===== config.mk =====
export PLATFORM = asap7
export DESIGN_NAME = peri_uart
export DESIGN_NICKNAME = d
export VERILOG_FILES = /design/src/rtl/peri_uart.sv
export SDC_FILE = /design/constraint.sdc
export NUM_CORES = 1
export LEC_CHECK = 0
export BUFFER_PORTS_ARGS = -buffer_cell BUFx4_ASAP7_75t_R
export CAP_MARGIN = 5
export CELL_PAD_IN_SITES_DETAIL_PLACEMENT = 0
export CELL_PAD_IN_SITES_GLOBAL_PLACEMENT = 1
export CORE_MARGIN = 3
export CORE_UTILIZATION = 30
export CORNER = WC
export CTS_CLUSTER_SIZE = 28
export DETAILED_ROUTE_END_ITERATION = 10
export GPL_TIMING_DRIVEN = 0
export PLACE_DENSITY = 0.57
export SLEW_MARGIN = 0
export SYNTH_ARGS = -nofsm -noshare
export SYNTH_HDL_FRONTEND = slang
export SYNTH_SLANG_ARGS = --single-unit

===== constraint.sdc =====
# times in ps, capacitances in fF
create_clock -name clk -period 1010 [get_ports clk]
set_input_delay 303 -clock clk [delete_from_list [all_inputs] [get_ports clk]]
set_output_delay 303 -clock clk [all_outputs]
set_load 1 [all_outputs]

===== src/rtl/peri_uart.sv =====
`default_nettype none
// ============================================================================
// Module      : peri_uart (with helper peri_uart_fifo)
// Description : 8N1 UART peripheral on the core's peripheral bus: TX/RX FIFOs,
//               programmable baud divisor, sticky error flags, level interrupt.
// Revision    : 1.0  initial release
// ============================================================================

module peri_uart_fifo #(
    parameter int AW = 3
) (
    input  logic       clk,
    input  logic       rst,
    input  logic       i_push,
    input  logic [7:0] i_data,
    input  logic       i_pop,
    output logic [7:0] o_head,
    output logic       o_empty,
    output logic       o_full
);
    localparam logic [AW:0] c_depth = {1'b1, {AW{1'b0}}};

    logic [7:0]    r_mem [0:(1<<AW)-1];
    logic [AW-1:0] r_wptr;
    logic [AW-1:0] r_rptr;
    logic [AW:0]   r_count;
    logic          w_push_ok;
    logic          w_pop_ok;

    assign o_empty   = (r_count == '0);
    assign o_full    = (r_count == c_depth);
    assign o_head    = r_mem[r_rptr];
    // A full FIFO still accepts a push when an entry leaves in the same cycle.
    assign w_push_ok = i_push & (~o_full | i_pop);
    assign w_pop_ok  = i_pop & ~o_empty;

    always_ff @(posedge clk) begin
        if (rst) begin
            r_wptr  <= '0;
            r_rptr  <= '0;
            r_count <= '0;
        end else begin
            if (w_push_ok) r_wptr <= r_wptr + 1'b1;
            if (w_pop_ok)  r_rptr <= r_rptr + 1'b1;
            r_count <= r_count + {{AW{1'b0}}, w_push_ok} - {{AW{1'b0}}, w_pop_ok};
        end
    end

    always_ff @(posedge clk) begin
        if (w_push_ok) r_mem[r_wptr] <= i_data;
    end
endmodule

module peri_uart #(
    parameter int          FIFO_AW   = 3,
    parameter logic [15:0] DIV_RESET = 16'd434,
    parameter logic [11:0] BASE      = 12'h000
) (
    input  logic        clk,
    input  logic        cpurst,
    input  logic        peri_w,
    input  logic        peri_r,
    input  logic [31:0] peri_addr,
    input  logic [31:0] peri_wdat,
    output logic [31:0] peri_rdat,
    output logic        peri_ack,
    input  logic        uart_rx,
    output logic        uart_tx,
    output logic        uart_int
);
    typedef enum logic [1:0] {
        ST_IDLE  = 2'd0,
        ST_START = 2'd1,
        ST_DATA  = 2'd2,
        ST_STOP  = 2'd3
    } uart_state_t;

    localparam logic [15:0] c_div_min = 16'd15;

    // Bus interface
    logic        w_hit, w_wr_acc, w_rd_acc;
    logic [2:0]  w_idx;
    logic [31:0] w_rdat_mux;
    logic        r_ack_q, r_rx_can_pop;
    logic [31:0] r_rdat;
    // Control / status
    logic [15:0] r_div;
    logic [1:0]  r_ie;
    logic        r_overrun, r_frame_err, r_int;
    // FIFOs
    logic        w_tx_push, w_tx_pop, w_tx_empty, w_tx_full;
    logic [7:0]  w_tx_head;
    logic        w_rx_push, w_rx_pop, w_rx_empty, w_rx_full;
    logic [7:0]  w_rx_head;
    logic        w_tx_idle;
    // TX engine
    uart_state_t r_tx_state, w_tx_state_n;
    logic [15:0] r_tx_cnt, w_tx_cnt_n, r_tx_div, w_tx_div_n;
    logic [2:0]  r_tx_bit, w_tx_bit_n;
    logic [7:0]  r_tx_sh, w_tx_sh_n;
    logic        r_uart_tx, w_tx_out_n, w_tx_last, w_tx_load;
    // RX engine
    uart_state_t r_rx_state, w_rx_state_n;
    logic [15:0] r_rx_cnt, w_rx_cnt_n, r_rx_div, w_rx_div_n, w_rx_half;
    logic [16:0] w_rx_sum;
    logic [2:0]  r_rx_bit, w_rx_bit_n;
    logic [7:0]  r_rx_sh, w_rx_sh_n;
    logic        r_rx_s1, r_rx_s2, r_rx_prev;
    logic        w_set_ovr, w_set_ferr;
    logic        w_unused;

    assign w_unused = &{1'b0, peri_addr[31:24], peri_addr[11:5], peri_addr[1:0],
                        peri_wdat[31:16], w_rx_sum[0]};

    assign w_hit    = (peri_w | peri_r) & (peri_addr[23:12] == BASE);
    assign w_idx    = peri_addr[4:2];
    // Side effects belong to the edge that closes the ack cycle.
    assign w_wr_acc = r_ack_q & peri_w & w_hit;
    assign w_rd_acc = r_ack_q & peri_r & w_hit;

    assign w_tx_push = w_wr_acc & (w_idx == 3'd0);
    assign w_rx_pop  = w_rd_acc & (w_idx == 3'd1) & r_rx_can_pop;
    assign w_tx_idle = w_tx_empty & (r_tx_state == ST_IDLE);

    assign peri_ack  = r_ack_q;
    assign peri_rdat = r_rdat;
    assign uart_tx   = r_uart_tx;
    assign uart_int  = r_int;

    always_comb begin
        w_rdat_mux = '0;
        case (w_idx)
            3'd0: w_rdat_mux = {w_tx_full, 31'b0};
            3'd1: w_rdat_mux = {w_rx_empty, 23'b0, w_rx_head};
            3'd2: w_rdat_mux = {26'b0, r_frame_err, r_overrun, w_rx_full,
                                w_rx_empty, w_tx_full, w_tx_idle};
            3'd3: w_rdat_mux = {16'b0, r_div};
            3'd4: w_rdat_mux = {30'b0, r_ie};
            default: w_rdat_mux = '0;
        endcase
    end

    always_ff @(posedge clk) begin
        if (cpurst) begin
            r_ack_q      <= 1'b0;
            r_rdat       <= '0;
            r_rx_can_pop <= 1'b0;
            r_div        <= DIV_RESET;
            r_ie         <= 2'b00;
            r_overrun    <= 1'b0;
            r_frame_err  <= 1'b0;
            r_int        <= 1'b0;
        end else begin
            r_ack_q      <= ~r_ack_q & w_hit;
            r_rdat       <= (~r_ack_q & w_hit) ? w_rdat_mux : '0;
            // The pop decision follows the emptiness reported in the returned data.
            r_rx_can_pop <= ~r_ack_q & w_hit & ~w_rx_empty;
            if (w_wr_acc && w_idx == 3'd3)
                r_div <= (peri_wdat[15:0] < c_div_min) ? c_div_min : peri_wdat[15:0];
            if (w_wr_acc && w_idx == 3'd4)
                r_ie <= peri_wdat[1:0];
            if (w_set_ovr)
                r_overrun <= 1'b1;
            else if (w_wr_acc && w_idx == 3'd2 && peri_wdat[4])
                r_overrun <= 1'b0;
            if (w_set_ferr)
                r_frame_err <= 1'b1;
            else if (w_wr_acc && w_idx == 3'd2 && peri_wdat[5])
                r_frame_err <= 1'b0;
            r_int <= (r_ie[0] & w_tx_idle) | (r_ie[1] & ~w_rx_empty);
        end
    end

    peri_uart_fifo #(.AW(FIFO_AW)) u_tx_fifo (
        .clk(clk), .rst(cpurst), .i_push(w_tx_push), .i_data(peri_wdat[7:0]),
        .i_pop(w_tx_pop), .o_head(w_tx_head), .o_empty(w_tx_empty), .o_full(w_tx_full)
    );

    peri_uart_fifo #(.AW(FIFO_AW)) u_rx_fifo (
        .clk(clk), .rst(cpurst), .i_push(w_rx_push), .i_data(r_rx_sh),
        .i_pop(w_rx_pop), .o_head(w_rx_head), .o_empty(w_rx_empty), .o_full(w_rx_full)
    );

    // ---------------- TX ----------------
    assign w_tx_last = (r_tx_cnt == r_tx_div);

    always_comb begin
        w_tx_state_n = r_tx_state;
        w_tx_cnt_n   = r_tx_cnt + 16'd1;
        w_tx_bit_n   = r_tx_bit;
        w_tx_sh_n    = r_tx_sh;
        w_tx_div_n   = r_tx_div;
        w_tx_pop     = 1'b0;
        w_tx_load    = 1'b0;
        w_tx_out_n   = 1'b1;
        case (r_tx_state)
            ST_IDLE: begin
                w_tx_cnt_n = '0;
                w_tx_load  = ~w_tx_empty;
            end
            ST_START: if (w_tx_last) begin
                w_tx_cnt_n   = '0;
                w_tx_bit_n   = 3'd0;
                w_tx_state_n = ST_DATA;
            end
            ST_DATA: if (w_tx_last) begin
                w_tx_cnt_n = '0;
                w_tx_sh_n  = {1'b0, r_tx_sh[7:1]};
                if (r_tx_bit == 3'd7) w_tx_state_n = ST_STOP;
                else                  w_tx_bit_n   = r_tx_bit + 3'd1;
            end
            ST_STOP: if (w_tx_last) begin
                w_tx_cnt_n   = '0;
                w_tx_state_n = ST_IDLE;
                w_tx_load    = ~w_tx_empty;
            end
            default: w_tx_state_n = ST_IDLE;
        endcase
        // Loading a byte also latches the divisor for the whole frame.
        if (w_tx_load) begin
            w_tx_pop     = 1'b1;
            w_tx_sh_n    = w_tx_head;
            w_tx_div_n   = r_div;
            w_tx_state_n = ST_START;
        end
        case (w_tx_state_n)
            ST_START: w_tx_out_n = 1'b0;
            ST_DATA:  w_tx_out_n = w_tx_sh_n[0];
            default:  w_tx_out_n = 1'b1;
        endcase
    end

    always_ff @(posedge clk) begin
        if (cpurst) begin
            r_tx_state <= ST_IDLE;
            r_tx_cnt   <= '0;
            r_tx_bit   <= '0;
            r_tx_sh    <= '0;
            r_tx_div   <= DIV_RESET;
            r_uart_tx  <= 1'b1;
        end else begin
            r_tx_state <= w_tx_state_n;
            r_tx_cnt   <= w_tx_cnt_n;
            r_tx_bit   <= w_tx_bit_n;
            r_tx_sh    <= w_tx_sh_n;
            r_tx_div   <= w_tx_div_n;
            r_uart_tx  <= w_tx_out_n;
        end
    end

    // ---------------- RX ----------------
    assign w_rx_sum  = {1'b0, r_rx_div} + 17'd1;
    assign w_rx_half = w_rx_sum[16:1];

    always_comb begin
        w_rx_state_n = r_rx_state;
        w_rx_cnt_n   = r_rx_cnt + 16'd1;
        w_rx_bit_n   = r_rx_bit;
        w_rx_sh_n    = r_rx_sh;
        w_rx_div_n   = r_rx_div;
        w_rx_push    = 1'b0;
        w_set_ovr    = 1'b0;
        w_set_ferr   = 1'b0;
        case (r_rx_state)
            ST_IDLE: begin
                w_rx_cnt_n = '0;
                if (r_rx_prev && !r_rx_s2) begin
                    w_rx_cnt_n   = 16'd1;
                    w_rx_div_n   = r_div;
                    w_rx_state_n = ST_START;
                end
            end
            ST_START: if (r_rx_cnt == w_rx_half) begin
                w_rx_cnt_n   = '0;
                w_rx_bit_n   = 3'd0;
                // A high line at mid start bit is treated as a glitch.
                w_rx_state_n = r_rx_s2 ? ST_IDLE : ST_DATA;
            end
            ST_DATA: if (r_rx_cnt == r_rx_div) begin
                w_rx_cnt_n = '0;
                w_rx_sh_n  = {r_rx_s2, r_rx_sh[7:1]};
                if (r_rx_bit == 3'd7) w_rx_state_n = ST_STOP;
                else                  w_rx_bit_n   = r_rx_bit + 3'd1;
            end
            ST_STOP: if (r_rx_cnt == r_rx_div) begin
                w_rx_cnt_n   = '0;
                w_rx_state_n = ST_IDLE;
                if (!r_rx_s2)                  w_set_ferr = 1'b1;
                else if (w_rx_full && !w_rx_pop) w_set_ovr = 1'b1;
                else                           w_rx_push  = 1'b1;
            end
            default: w_rx_state_n = ST_IDLE;
        endcase
    end

    always_ff @(posedge clk) begin
        if (cpurst) begin
            r_rx_s1    <= 1'b1;
            r_rx_s2    <= 1'b1;
            r_rx_prev  <= 1'b1;
            r_rx_state <= ST_IDLE;
            r_rx_cnt   <= '0;
            r_rx_bit   <= '0;
            r_rx_sh    <= '0;
            r_rx_div   <= DIV_RESET;
        end else begin
            r_rx_s1    <= uart_rx;
            r_rx_s2    <= r_rx_s1;
            r_rx_prev  <= r_rx_s2;
            r_rx_state <= w_rx_state_n;
            r_rx_cnt   <= w_rx_cnt_n;
            r_rx_bit   <= w_rx_bit_n;
            r_rx_sh    <= w_rx_sh_n;
            r_rx_div   <= w_rx_div_n;
        end
    end
endmodule
`default_nettype wire


==> results of run 1 <==
## cell usage after synthesis
cell	count	area, µm²
DFFHQNx1	288	84.0
NAND2x1	210	18.4
BUFx2	139	10.1
AND2x2	118	10.3
INVx1	111	4.86
OA21x2	107	10.9
OA211x2	91	10.6
AO21x1	79	6.91
OR3x1	67	5.86
AND3x1	52	4.55
AOI21x1	52	6.07
XNOR2x2	49	7.86
OR2x2	36	3.15
NOR2x1	31	2.71
XOR2x2	31	4.97
BUFx3	22	1.92
OAI21x1	22	2.57
OR4x1	22	2.25
OR5x1	16	1.87
AND4x1	8	0.816
AOI211x1	5	0.875
NAND3x1	5	0.802
OA222x2	5	0.875
AND5x1	4	0.467
AO221x1	4	0.583
NOR3x1	4	0.642
AOI221x1	3	0.612
OA22x2	3	0.437
AO31x2	2	0.467
BUFx6f	2	0.292
OAI22x1	2	0.292
AND5x2	1	0.292
AO22x1	1	0.131
AO22x2	1	0.146
AO32x1	1	0.117
NOR2x2	1	0.146
TIELOx1	1	0.0437
## stage by stage
step	hold slack (ps)	power [W]	utilization [%]	area [µm²]	setup slack, ps
4_1_cts	69.6	0.000691	33.5	228	227
5_1_grt	72.6	0.000707	33.5	228	215
2_1_floorplan	67.4	0.000449	-	209	191
6_report	69.0	0.000685	33.5	228	217
3_5_place_dp	68.7	0.000474	32.4	221	88.1
3_3_place_gp	69.7	0.000474	32.4	221	91.5
## worst paths after layout
check | to | slack, ps | cells after the start
worst max register to register | u_tx_fifo.r_mem[2][0]$_DFFE_PP_ | 330 | 11
worst max-delay path | u_tx_fifo.r_mem[2][0]$_DFFE_PP_ | 217 | 10
worst min register to register | r_rx_s2$_SDFF_PP1_ | 69 | 1
worst min-delay path | r_rx_s2$_SDFF_PP1_ | 69 | 1
## worst register-to-register path, stage delays in order (launching register included)
cell,delay [ps]
DFFHQNx1,107
XNOR2x2,55
AND4x1,45
AND5x1,78
AO21x1,42
BUFx3,37
AOI21x1,44
OR5x1,96
BUFx3,50
BUFx3,50
NAND2x1,22
OA21x2,34
## power groups by stage
| stage | Combinational [W] | Clock, W | Sequential (W) |
|---|---|---|---|
| floorplan | 0.000136 | 0 | 0.000313 |
| global route | 0.000168 | 0.000232 | 0.000307 |
| global placement | 0.000159 | 0 | 0.000315 |
| detailed placement | 0.000159 | 0 | 0.000315 |
| CTS | 0.000160 | 0.000225 | 0.000306 |
| finish | 0.000159 | 0.000220 | 0.000306 |
## state kept, by name, indices dropped and copies added, names as in the netlist, 3 cells and up, named ones only
| name | flops |
|---|---|
| u_rx_fifo.r_count | 4 |
| r_tx_bit | 3 |
| u_tx_fifo.r_mem | 64 |
| peri_rdat | 17 |
| r_rx_sh | 8 |
| r_tx_div | 16 |
| r_tx_sh | 8 |
| r_rx_div | 16 |
| u_rx_fifo.r_rptr | 3 |
| u_rx_fifo.r_wptr | 3 |
| r_rx_bit | 3 |
| r_rx_cnt | 16 |
| u_rx_fifo.r_mem | 64 |
| r_div | 16 |
| u_tx_fifo.r_wptr | 3 |
| u_tx_fifo.r_rptr | 3 |
| r_tx_cnt | 16 |
| u_tx_fifo.r_count | 4 |
## cell type report
class,count,area share (%)
multi-input cells,1033,46.7
flip-flops and latches,288,36.8
plain buffers,163,5.41
clock buffers,30,3.38
well taps,241,3.08
repair buffers,50,2.23
inverters,111,2.13
tie cells,15,0.287
clock inverters,1,0.0319
## metal layers
| layer | vias up | part of all wire, % | global-route usage [%] |
|---|---|---|---|
| M7 | - | 0 | 0 |
| M6 | 0 | 0 | 0 |
| M5 | 0 | 3.4 | 1.32 |
| M4 | 68 | 5.8 | 1.20 |
| M3 | 455 | 45 | 10.4 |
| M2 | 7636 | 46 | 13.9 |
| M1 | 5441 | - | - |
## logic make-up after synthesis
family | count (synthesis) | share of synthesized area [%]
buffers and inverters | 274 | 8.27
xor gates and xnor gates | 80 | 6.17
DFF | 288 | 40.4
and+or+nand+nor | 575 | 25.1
other | 1 | 0.0210
AOI/OAI and AO/OA | 378 | 20.0
## cells in the final DEF, fill, tap and decap left out, drive strengths merged, types with 16 or more instances in the layout
cell    instances
OR5            16
NAND2         210
INV           112
NOR2           32
XOR2           31
AND3           52
OA211          91
OA21          107
OR3            67
OR4            22
AOI21          52
XNOR2          49
OAI21          22
DFFHQN        288
BUF           243
AND2          118
AO21           79
OR2            36
==> summary.txt, run 1 <==
Layout
  – Final Net Count: 1,750
  – # fillers: 3,244
  – Antenna diodes: 0
  – Seq. cell area: 84.0 µm²
  – Multi-input combinational cell area: 107 µm²
  – Area grow syn2layout: 9.87%
  – Layout Cells excl Fill: 1,932
  – Share of layout cells above drive strength 1: 40.7%

Pwr
  – Internal: 0.000498 W
  – Comb power frac: 23.2%
  – Switching share of power: 26.8%
  – Cell Pwr Density: 3000 nW/µm²
  – Leakage: 3280 nW
  – Switching power total: 0.000184 W
  – Clock Power Share: 32.1%
  – Sequential group share of total power: 44.7%
  – Maximum vdd ir drop: 0.00112 V

Synthesis
  – Synth Area per Inst: 0.130 µm²
  – Synth cell types: 37
  – Syn. warnings: 1
  – Sequential area share after synthesis: 40.4%
  – Netlist Area Pre-Place: 208 µm²
  – Synth Instances: 1,596
  – #FFs+latches synth: 288

Global routing
  – First-pass GRT wire length: 7280 µm
  – Largest net degree at the start of global routing: 21
  – Tot GR Track Use: 5.52%
  – Vias in the first global route: 12,197
  – Total grt overflow: 0

Setup path
  – Crit path cell chain: BUFx4 > OR4x1 > OR5x1 > OR5x1 > BUFx2 > OR5x1 > BUFx3 > BUFx3 > NAND2x1 > OA21x2
  – Worst Setup End Kind: register
  – CP most frequent cell: OR5x1
  – Worst EP arrival: 895 ps
  – Slowest stage delay, CP: 101 ps
  – Critical path buffers and inverters: 4
  – Crit Path Category: primary input to register
  – Critical-path maximum fanout: 10
  – Worst path top cell family by delay: simple AND/OR/NAND/NOR gates
  – CP Data Required Time: 1112 ps
  – Worst-path cell with the longest stage delay: OR5x1
  – Startpoint type of the worst setup path: primary input
  – CP startpoint: peri_addr[17]
  – FF-to-FF Start: r_tx_cnt[9]$_SDFF_PP0_

Timing
  – Final min period: 793 ps
  – Fin. Hold Viols: 0
  – Achievable frequency: 1260 MHz
  – Sum of negative setup slack: 0 ps
  – Worst Skew: 13.3 ps
  – Worst Max-Slew Pin Slew: 134 ps
  – # setup viols final: 0
  – RSZ-0062 raised after global routing: no
  – Relative slew slack: 58.0%
  – Period utilization: 78.5%
  – Max-slew violations: 0

Drt
  – M2 wire length: 2280 µm
  – Drt first pass iters: 4
  – Final ANT Viol Nets: 0
  – Post-route DRC: 0
  – Initial DRC Count: 309
  – Via density: 7.04
  – Total wire length: 4960 µm
  – Wirelength per Cell: 2.57 µm
  – Vias: 13,600
  – M4 wire length: 287 µm
  – Routed wl M3: 2230 µm

Clock tree
  – CTS Hold Bufs: 0
  – CTS resizes: 0
  – # H-tree levels: 1
  – Cts bufs inserted: 19
  – CTS tree: built
  – Worst-path clk slew: 21 ps
  – Clk sinks: 288
  – Number of buffers added for setup after CTS: 0
  – Worst skew pair latency: 127 ps
  – Bufs on Longest Clock Path: 3
  – Clk Tree Root Cell: BUFx8

Place
  – Gpl congestion: 0.549
  – HPWL after DPL: 3690 µm
  – # port buffers: 50
  – Placed insts: 1,901

Floorplanning
  – Core Region: 682 µm²
  – Die ar.: 1040 µm²
  – Initial Util: 30.5%
  – Die height: 32.3 µm
  – Die width: 32.3 µm
  – FP Rows: 96
  – # IOs: 104

Hold path
  – Hold_sp: r_rx_s1$_SDFF_PP1_
  – Worst hold path class: register to register

Status
  – Status: finished clean

Flow run
  – Max-cap viol count: 0
Power figures use the tool's default switching activity.
==> inputs of run 2 (changes only) <==
--- a/config.mk
+++ b/config.mk
@@ -5,6 +5,7 @@
 export SDC_FILE = /design/constraint.sdc
 export NUM_CORES = 1
 export LEC_CHECK = 0
+export ABC_AREA = 1
 export BUFFER_PORTS_ARGS = -buffer_cell BUFx4_ASAP7_75t_R
 export CAP_MARGIN = 5
 export CELL_PAD_IN_SITES_DETAIL_PLACEMENT = 0
==> constraint.sdc (replaced) <==
# times in ps, capacitances in fF
create_clock -name clk -period 741 [get_ports clk]
set_input_delay 222.3 -clock clk [delete_from_list [all_inputs] [get_ports clk]]
set_output_delay 222.3 -clock clk [all_outputs]
set_load 1 [all_outputs]
==> summary.txt, run 2 <==
Status
  – Status: finished clean (unchanged)

Synthesis
  – Syn. warnings: 1 (unchanged)
  – Largest cells by area after synthesis: DFFHQNx1 (38%), AO21x1 (9.0%), NOR2x1 (7.5%) (was DFFHQNx1 (40%), NAND2x1 (8.8%), OA21x2 (5.3%))
  – Synth cell count leaders: DFFHQNx1 (288), AO21x1 (229), INVx1 (221) (was DFFHQNx1 (288), NAND2x1 (210), BUFx2 (139))
  – Top cell type's share of synthesized area: 37.7% (was 40.4%)
  – Synth Area per Inst: 0.126 µm² (was 0.130 µm²)
  – Ys flop type: DFFHQNx1 (unchanged)
  – Netlist Area Pre-Place: 223 µm² (was 208 µm²)
  – Synth Instances: 1,765 (was 1,596)
  – Yosys top cell by area: DFFHQNx1 (unchanged)
  – Count leader, synth: DFFHQNx1 (unchanged)
  – Synth cell types: 43 (was 37)
  – Sequential area share after synthesis: 37.7% (was 40.4%)
  – Async SR Flop Fraction: 0% (unchanged)
  – #FFs+latches synth: 288 (unchanged)

Hold path
  – Worst hold path class: register to register (unchanged)

Floorplanning
  – Die height: 33.2 µm (was 32.3 µm)
  – # IOs: 104 (unchanged)
  – Die width: 33.2 µm (was 32.3 µm)
  – FP Rows: 100 (was 96)
  – Die ar.: 1110 µm² (was 1040 µm²)
  – Initial Util: 30.3% (was 30.5%)
  – Core Region: 735 µm² (was 682 µm²)

Global routing
  – First-pass GRT wire length: 7660 µm (was 7280 µm)
  – Largest net degree at the start of global routing: 22 (was 21)
  – Total grt overflow: 0 (unchanged)
  – Tot GR Track Use: 5.47% (was 5.52%)
  – Vias in the first global route: 13,011 (was 12,197)

Drt
  – Total wire length: 5230 µm (was 4960 µm)
  – Drt first pass iters: 4 (unchanged)
  – Final ANT Viol Nets: 0 (unchanged)
  – Post-route DRC: 0 (unchanged)
  – Wirelength per Cell: 2.47 µm (was 2.57 µm)
  – Initial DRC Count: 240 (was 309)
  – Vias: 14,487 (was 13,600)
  – Via density: 6.84 (was 7.04)

Setup path
  – Worst Setup End Kind: register (unchanged)
  – Crit Path Category: primary input to register (unchanged)
  – Worst EP arrival: 754 ps (was 895 ps)
  – Startpoint type of the worst setup path: primary input (unchanged)
  – CP Data Required Time: 841 ps (was 1112 ps)
  – Critical-path maximum fanout: 10 (unchanged)

Timing
  – Period utilization: 88.3%
  – RSZ-0062 raised after global routing: no (unchanged)
  – Worst Skew: 15.4 ps (was 13.3 ps)
  – Achievable frequency: 1530 MHz
  – Fin. Hold Viols: 0 (unchanged)
  – Final min period: 654 ps
  – Final worst setup slack: 86.9 ps (was 217 ps)
  – Relative slew slack: 44.2% (was 58.0%)
  – Max-slew violations: 0 (unchanged)
  – # setup viols final: 0 (unchanged)
  – Worst Max-Slew Pin Slew: 178 ps (was 134 ps)

Layout
  – Layout Cells excl Fill: 2,117 (was 1,932)
  – Final Net Count: 1,924 (was 1,750)
  – Share of layout cells above drive strength 1: 23.8% (was 40.7%)
  – Commonest non-fill, non-tap cell in the layout: DFFHQNx1 (unchanged)
  – Antenna diodes: 0 (unchanged)
  – Area grow syn2layout: 9.42% (was 9.87%)
  – Most frequent cells in the layout: DFFHQNx1 (288), AO21x1 (229), INVx1 (221), NOR2x1 (191), NAND2x1 (133) (was DFFHQNx1 (288), NAND2x1 (210), BUFx2 (142), AND2x2 (118), INVx1 (111))

Clock tree
  – CTS Hold Bufs: 0 (unchanged)
  – Clk sinks: 288 (unchanged)
  – Worst-path clk slew: 23 ps (was 21 ps)
  – Number of buffers added for setup after CTS: 0 (unchanged)
  – CTS tree: built (unchanged)
  – Clk Tree Root Cell: BUFx8 (unchanged)
  – Cts bufs inserted: 19 (unchanged)
  – Bufs on Longest Clock Path: 3 (unchanged)
  – CTS resizes: 0 (unchanged)
  – Worst skew pair latency: 131 ps (was 127 ps)
  – # H-tree levels: 1 (unchanged)

Place
  – # port buffers: 55 (was 50)
  – HPWL after DPL: 4150 µm (was 3690 µm)
  – Placed insts: 2,085 (was 1,901)
  – DP Worst Slack: -43.6 ps (was 88.1 ps)
  – Gpl congestion: 0.590 (was 0.549)

Pwr
  – Maximum vdd ir drop: 0.00153 V (was 0.00112 V)
  – Cell Pwr Density: 4060 nW/µm² (was 3000 nW/µm²)
  – Leakage: 3210 nW (was 3280 nW)

Flow run
  – Max-cap viol count: 0 (unchanged)
run 2: cells by family (layout without fill, tap and decap cells):
logic type / after synthesis / after routing / synth area share [%]
and+or+nand+nor: 556 / 556 / 24.3
AOI/OAI and AO/OA: 490 / 490 / 22.8
buffers and inverters: 341 / 428 / 8.84
DFF: 288 / 288 / 37.7
xor gates and xnor gates: 89 / 89 / 6.41
other: 1 / 15 / 0.0196
run 2: area by class of cell:
cell class	instances	area, µm²
Buffer	115	9.71
Clock buffer	28	7.03
Clock inverter	4	0.408
Fill cell	3509	491
Inverter	226	9.99
Multi-Input combinational cell	1135	119
Sequential cell	288	84.0
Tap cell	251	7.32
Tie cell	15	0.656
Timing Repair Buffer	55	5.61
run 2: critical path: stages:
cell,delay (ps)
BUFx4,38
INVx2,23
AND3x1,66
AND3x1,62
NAND2x1,22
AND2x2,46
NOR3x2,48
AND4x1,66
BUFx3,44
BUFx2,65
NAND2x1,28
OAI21x1,15
run 2: routing by layer:
| layer | up-vias | wire length, µm | GRT usage (%) |
|---|---|---|---|
| M7 | - | 0 | 0 |
| M6 | 0 | 0 | 0 |
| M5 | 2 | 159 | 1.19 |
| M4 | 106 | 255 | 1.05 |
| M3 | 515 | 2370 | 10.5 |
| M2 | 8017 | 2440 | 13.7 |
| M1 | 5847 | - | - |
run 2: stage by stage:
| stage | area (µm²) | power (W) | setup TNS, ps | hold slack, ps | utilization (%) |
|---|---|---|---|---|---|
| after floorplan | 223 | 0.000672 | 0 | 67.4 | - |
| after CTS | 244 | 0.000997 | 0 | 76.2 | 33.2 |
| after detailed placement | 236 | 0.000712 | -817 | 76.0 | 32.2 |
| after global routing | 244 | 0.00102 | 0 | 77.7 | 33.2 |
| after global placement | 236 | 0.000711 | -861 | 74.6 | 32.2 |
| final | 244 | 0.000988 | 0 | 75.1 | 33.2 |
run 2: path summary, 6_finish.rpt:
kind         cells past startpoint                                to  slack [ps]                     from
min reg2reg                      1                r_rx_s2$_SDFF_PP1_          75       r_rx_s1$_SDFF_PP1_
min                              1                r_rx_s2$_SDFF_PP1_          75       r_rx_s1$_SDFF_PP1_
max                             12   u_rx_fifo.r_mem[3][7]$_DFFE_PP_          87             peri_addr[4]
max reg2reg                     13  u_tx_fifo.r_wptr[2]$_SDFFE_PP0P_         101  r_tx_cnt[12]$_SDFF_PP0_
run 2: power by group:
group | switching [W] | internal (W) | leakage (nW) | total [W]
Clock | 0.000134 | 0.000157 | 156 | 0.000290
Combinational | 0.000140 | 0.000127 | 2240 | 0.000269
Sequential | 0.0000233 | 0.000405 | 813 | 0.000429
Total | 0.000296 | 0.000689 | 3210 | 0.000988
==> inputs of run 3 (changes only) <==
--- a/config.mk
+++ b/config.mk
@@ -11,12 +11,12 @@
 export CELL_PAD_IN_SITES_DETAIL_PLACEMENT = 0
 export CELL_PAD_IN_SITES_GLOBAL_PLACEMENT = 1
 export CORE_MARGIN = 3
-export CORE_UTILIZATION = 30
+export CORE_UTILIZATION = 49
 export CORNER = WC
 export CTS_CLUSTER_SIZE = 28
 export DETAILED_ROUTE_END_ITERATION = 10
 export GPL_TIMING_DRIVEN = 0
-export PLACE_DENSITY = 0.57
+export PLACE_DENSITY = 0.83
 export SLEW_MARGIN = 0
 export SYNTH_ARGS = -nofsm -noshare
 export SYNTH_HDL_FRONTEND = slang
==> summary.txt, run 3 (synthesized netlist as in run 2, its figures left out) <==
Status
  – Status: finished clean (unchanged)

Clock tree
  – Clk Tree Root Cell: BUFx8 (unchanged)
  – # H-tree levels: 1 (unchanged)
  – CTS tree: built (unchanged)
  – Cts bufs inserted: 18 (was 19)
  – CTS Hold Bufs: 0 (unchanged)
  – Worst skew pair latency: 129 ps (was 131 ps)
  – Clk sinks: 288 (unchanged)
  – Number of buffers added for setup after CTS: 0 (unchanged)
  – Worst-path clk slew: 22 ps (was 23 ps)
  – CTS resizes: 0 (unchanged)
  – Bufs on Longest Clock Path: 3 (unchanged)

Global routing
  – Largest net degree at the start of global routing: 23 (was 22)
  – Total grt overflow: 0 (unchanged)
  – First-pass GRT wire length: 6890 µm (was 7660 µm)
  – Vias in the first global route: 13,004 (was 13,011)
  – Tot GR Track Use: 7.12% (was 5.47%)

Timing
  – Worst Max-Slew Pin Slew: 154 ps (was 178 ps)
  – Achievable frequency: 1550 MHz (was 1530 MHz)
  – Period utilization: 87.2% (was 88.3%)
  – Max-slew violations: 0 (unchanged)
  – Final min period: 646 ps (was 654 ps)
  – # setup viols final: 0 (unchanged)
  – Fin. Hold Viols: 0 (unchanged)
  – Relative slew slack: 51.9% (was 44.2%)
  – RSZ-0062 raised after global routing: no (unchanged)
  – Worst Skew: 14.6 ps (was 15.4 ps)

Pwr
  – Cell Pwr Density: 4100 nW/µm² (was 4060 nW/µm²)
  – Tot Pwr: 0.000990 W (was 0.000988 W)
  – Maximum vdd ir drop: 0.00228 V (was 0.00153 V)
  – Leakage: 3210 nW (about the same)

Layout
  – Commonest non-fill, non-tap cell in the layout: DFFHQNx1 (unchanged)
  – Area grow syn2layout: 8.36% (was 9.42%)
  – Final Net Count: 1,923 (was 1,924)
  – Design area: 241 µm² (was 244 µm²)
  – Most frequent cells in the layout: DFFHQNx1 (288), AO21x1 (229), INVx1 (221), NOR2x1 (191), NAND2x1 (133) (unchanged)
  – Layout Cells excl Fill: 2,020 (was 2,117)
  – Antenna diodes: 0 (unchanged)
  – Share of layout cells above drive strength 1: 23.7% (was 23.8%)

Setup path
  – Startpoint type of the worst setup path: primary input (unchanged)
  – FF-to-FF Start: r_rx_div[0]$_SDFFE_PP0P_ (was r_tx_cnt[12]$_SDFF_PP0_)
  – Worst-path cell with the longest stage delay: AND3x1 (unchanged)
  – Worst EP arrival: 746 ps (was 754 ps)
  – Worst path top cell family by delay: simple AND/OR/NAND/NOR gates (unchanged)
  – Crit Path Category: primary input to register (unchanged)
  – CP startpoint: peri_addr[4] (unchanged)
  – Reg-to-reg endpoint: u_rx_fifo.r_mem[5][6]$_DFFE_PP_ (was u_tx_fifo.r_wptr[2]$_SDFFE_PP0P_)
  – Worst Setup End Kind: register (unchanged)
  – Critical path buffers and inverters: 4 (unchanged)
  – CP Data Required Time: 840 ps (was 841 ps)
  – Slowest stage delay, CP: 68 ps (was 66 ps)
  – Reg2reg path depth: 13 (unchanged)
  – Critical-path maximum fanout: 10 (unchanged)
  – Crit path cell chain: BUFx4 > INVx2 > AND3x1 > AND3x1 > NAND2x1 > AND2x2 > NOR3x2 > AND4x1 > BUFx3 > BUFx2 > NAND2x1 > OAI21x1 (unchanged)
  – Worst reg-to-reg setup slack: 109 ps (was 101 ps)

Floorplanning
  – FP Rows: 78 (was 100)
  – Core Region: 448 µm² (was 735 µm²)
  – Initial Util: 49.7% (was 30.3%)
  – Die width: 27.3 µm (was 33.2 µm)
  – # IOs: 104 (unchanged)
  – Die ar.: 746 µm² (was 1110 µm²)
  – Die height: 27.3 µm (was 33.2 µm)

Drt
  – Final ANT Viol Nets: 0 (unchanged)
  – M2 wire length: 1900 µm (was 2440 µm)
  – Routed wl M3: 2170 µm (was 2370 µm)
  – Wirelength per Cell: 2.24 µm (was 2.47 µm)
  – Vias: 14,454 (was 14,487)
  – Via density: 7.16 (was 6.84)
  – Total wire length: 4520 µm (was 5230 µm)
  – Post-route DRC: 0 (unchanged)
  – M4 wire length: 343 µm (was 255 µm)
  – Drt first pass iters: 4 (unchanged)
  – Initial DRC Count: 273 (was 240)

Hold path
  – Hold worst-path end: r_rx_s2$_SDFF_PP1_ (unchanged)
  – Hold_sp: r_rx_s1$_SDFF_PP1_ (unchanged)
  – Worst hold path class: register to register (unchanged)
  – Hold Crit Depth: 1 (unchanged)

Place
  – Placed cell areas: 234 µm² (was 236 µm²)
  – Gpl congestion: 0.599 (was 0.590)
  – # port buffers: 55 (unchanged)
  – HPWL after DPL: 3580 µm (was 4150 µm)
  – Placed insts: 1,990 (was 2,085)

Flow run
  – Max-cap viol count: 0 (unchanged)
run 3: power by group:
group / leakage, nW / internal [W] / switching, W
logic: 2240 / 0.000127 / 0.000138
registers: 813 / 0.000405 / 0.0000226
clock network: 163 / 0.000165 / 0.000129
total: 3210 / 0.000697 / 0.000290
run 3: how the worst max path moves through the flow:
stage / to / slack [ps] / depth (start not counted)
floorplan: u_rx_fifo.r_mem[3][6]$_DFFE_PP_ / 75 / 11
global placement: u_rx_fifo.r_mem[3][6]$_DFFE_PP_ / -24 / 12
detailed placement: u_rx_fifo.r_mem[3][6]$_DFFE_PP_ / -30 / 12
CTS: u_rx_fifo.r_mem[3][6]$_DFFE_PP_ / 102 / 12
global route: u_rx_fifo.r_mem[5][7]$_DFFE_PP_ / 88 / 12
finish: u_rx_fifo.r_mem[3][6]$_DFFE_PP_ / 95 / 12
run 3: routing by layer:
metal | vias to the layer above | global-route usage, % | part of all wire (%)
M6 | 0 | 0 | 0
M3 | 608 | 14.3 | 48
M5 | 0 | 1.09 | 2.5
M4 | 85 | 1.76 | 7.6
M1 | 5844 | - | -
M2 | 7917 | 17.3 | 42
M7 | - | 0 | 0
run 3: final cells by class:
type                            instances  area [µm²]
Clock inverter                          3       0.554
Inverter                              226        9.99
Multi-Input combinational cell       1135         119
Tap cell                              156        4.55
Sequential cell                       288        84.0
Buffer                                115        9.71
Timing Repair Buffer                   55        5.61
Clock buffer                           27        7.29
Fill cell                            2325         207
Tie cell                               15       0.656
run 3: stage by stage:
| stage | setup TNS, ps | worst slack (ps) | hold WS [ps] | utilization (%) |
|---|---|---|---|---|
| 4_1_cts | 0 | 102 | 76.7 | 53.9 |
| 3_5_place_dp | -710 | -29.7 | 76.4 | 52.1 |
| 2_1_floorplan | 0 | 74.7 | 67.4 | - |
| 6_report | 0 | 94.5 | 75.5 | 53.9 |
| 3_3_place_gp | -524 | -24.5 | 75.5 | 52.1 |
| 5_1_grt | 0 | 87.5 | 78.8 | 53.9 |
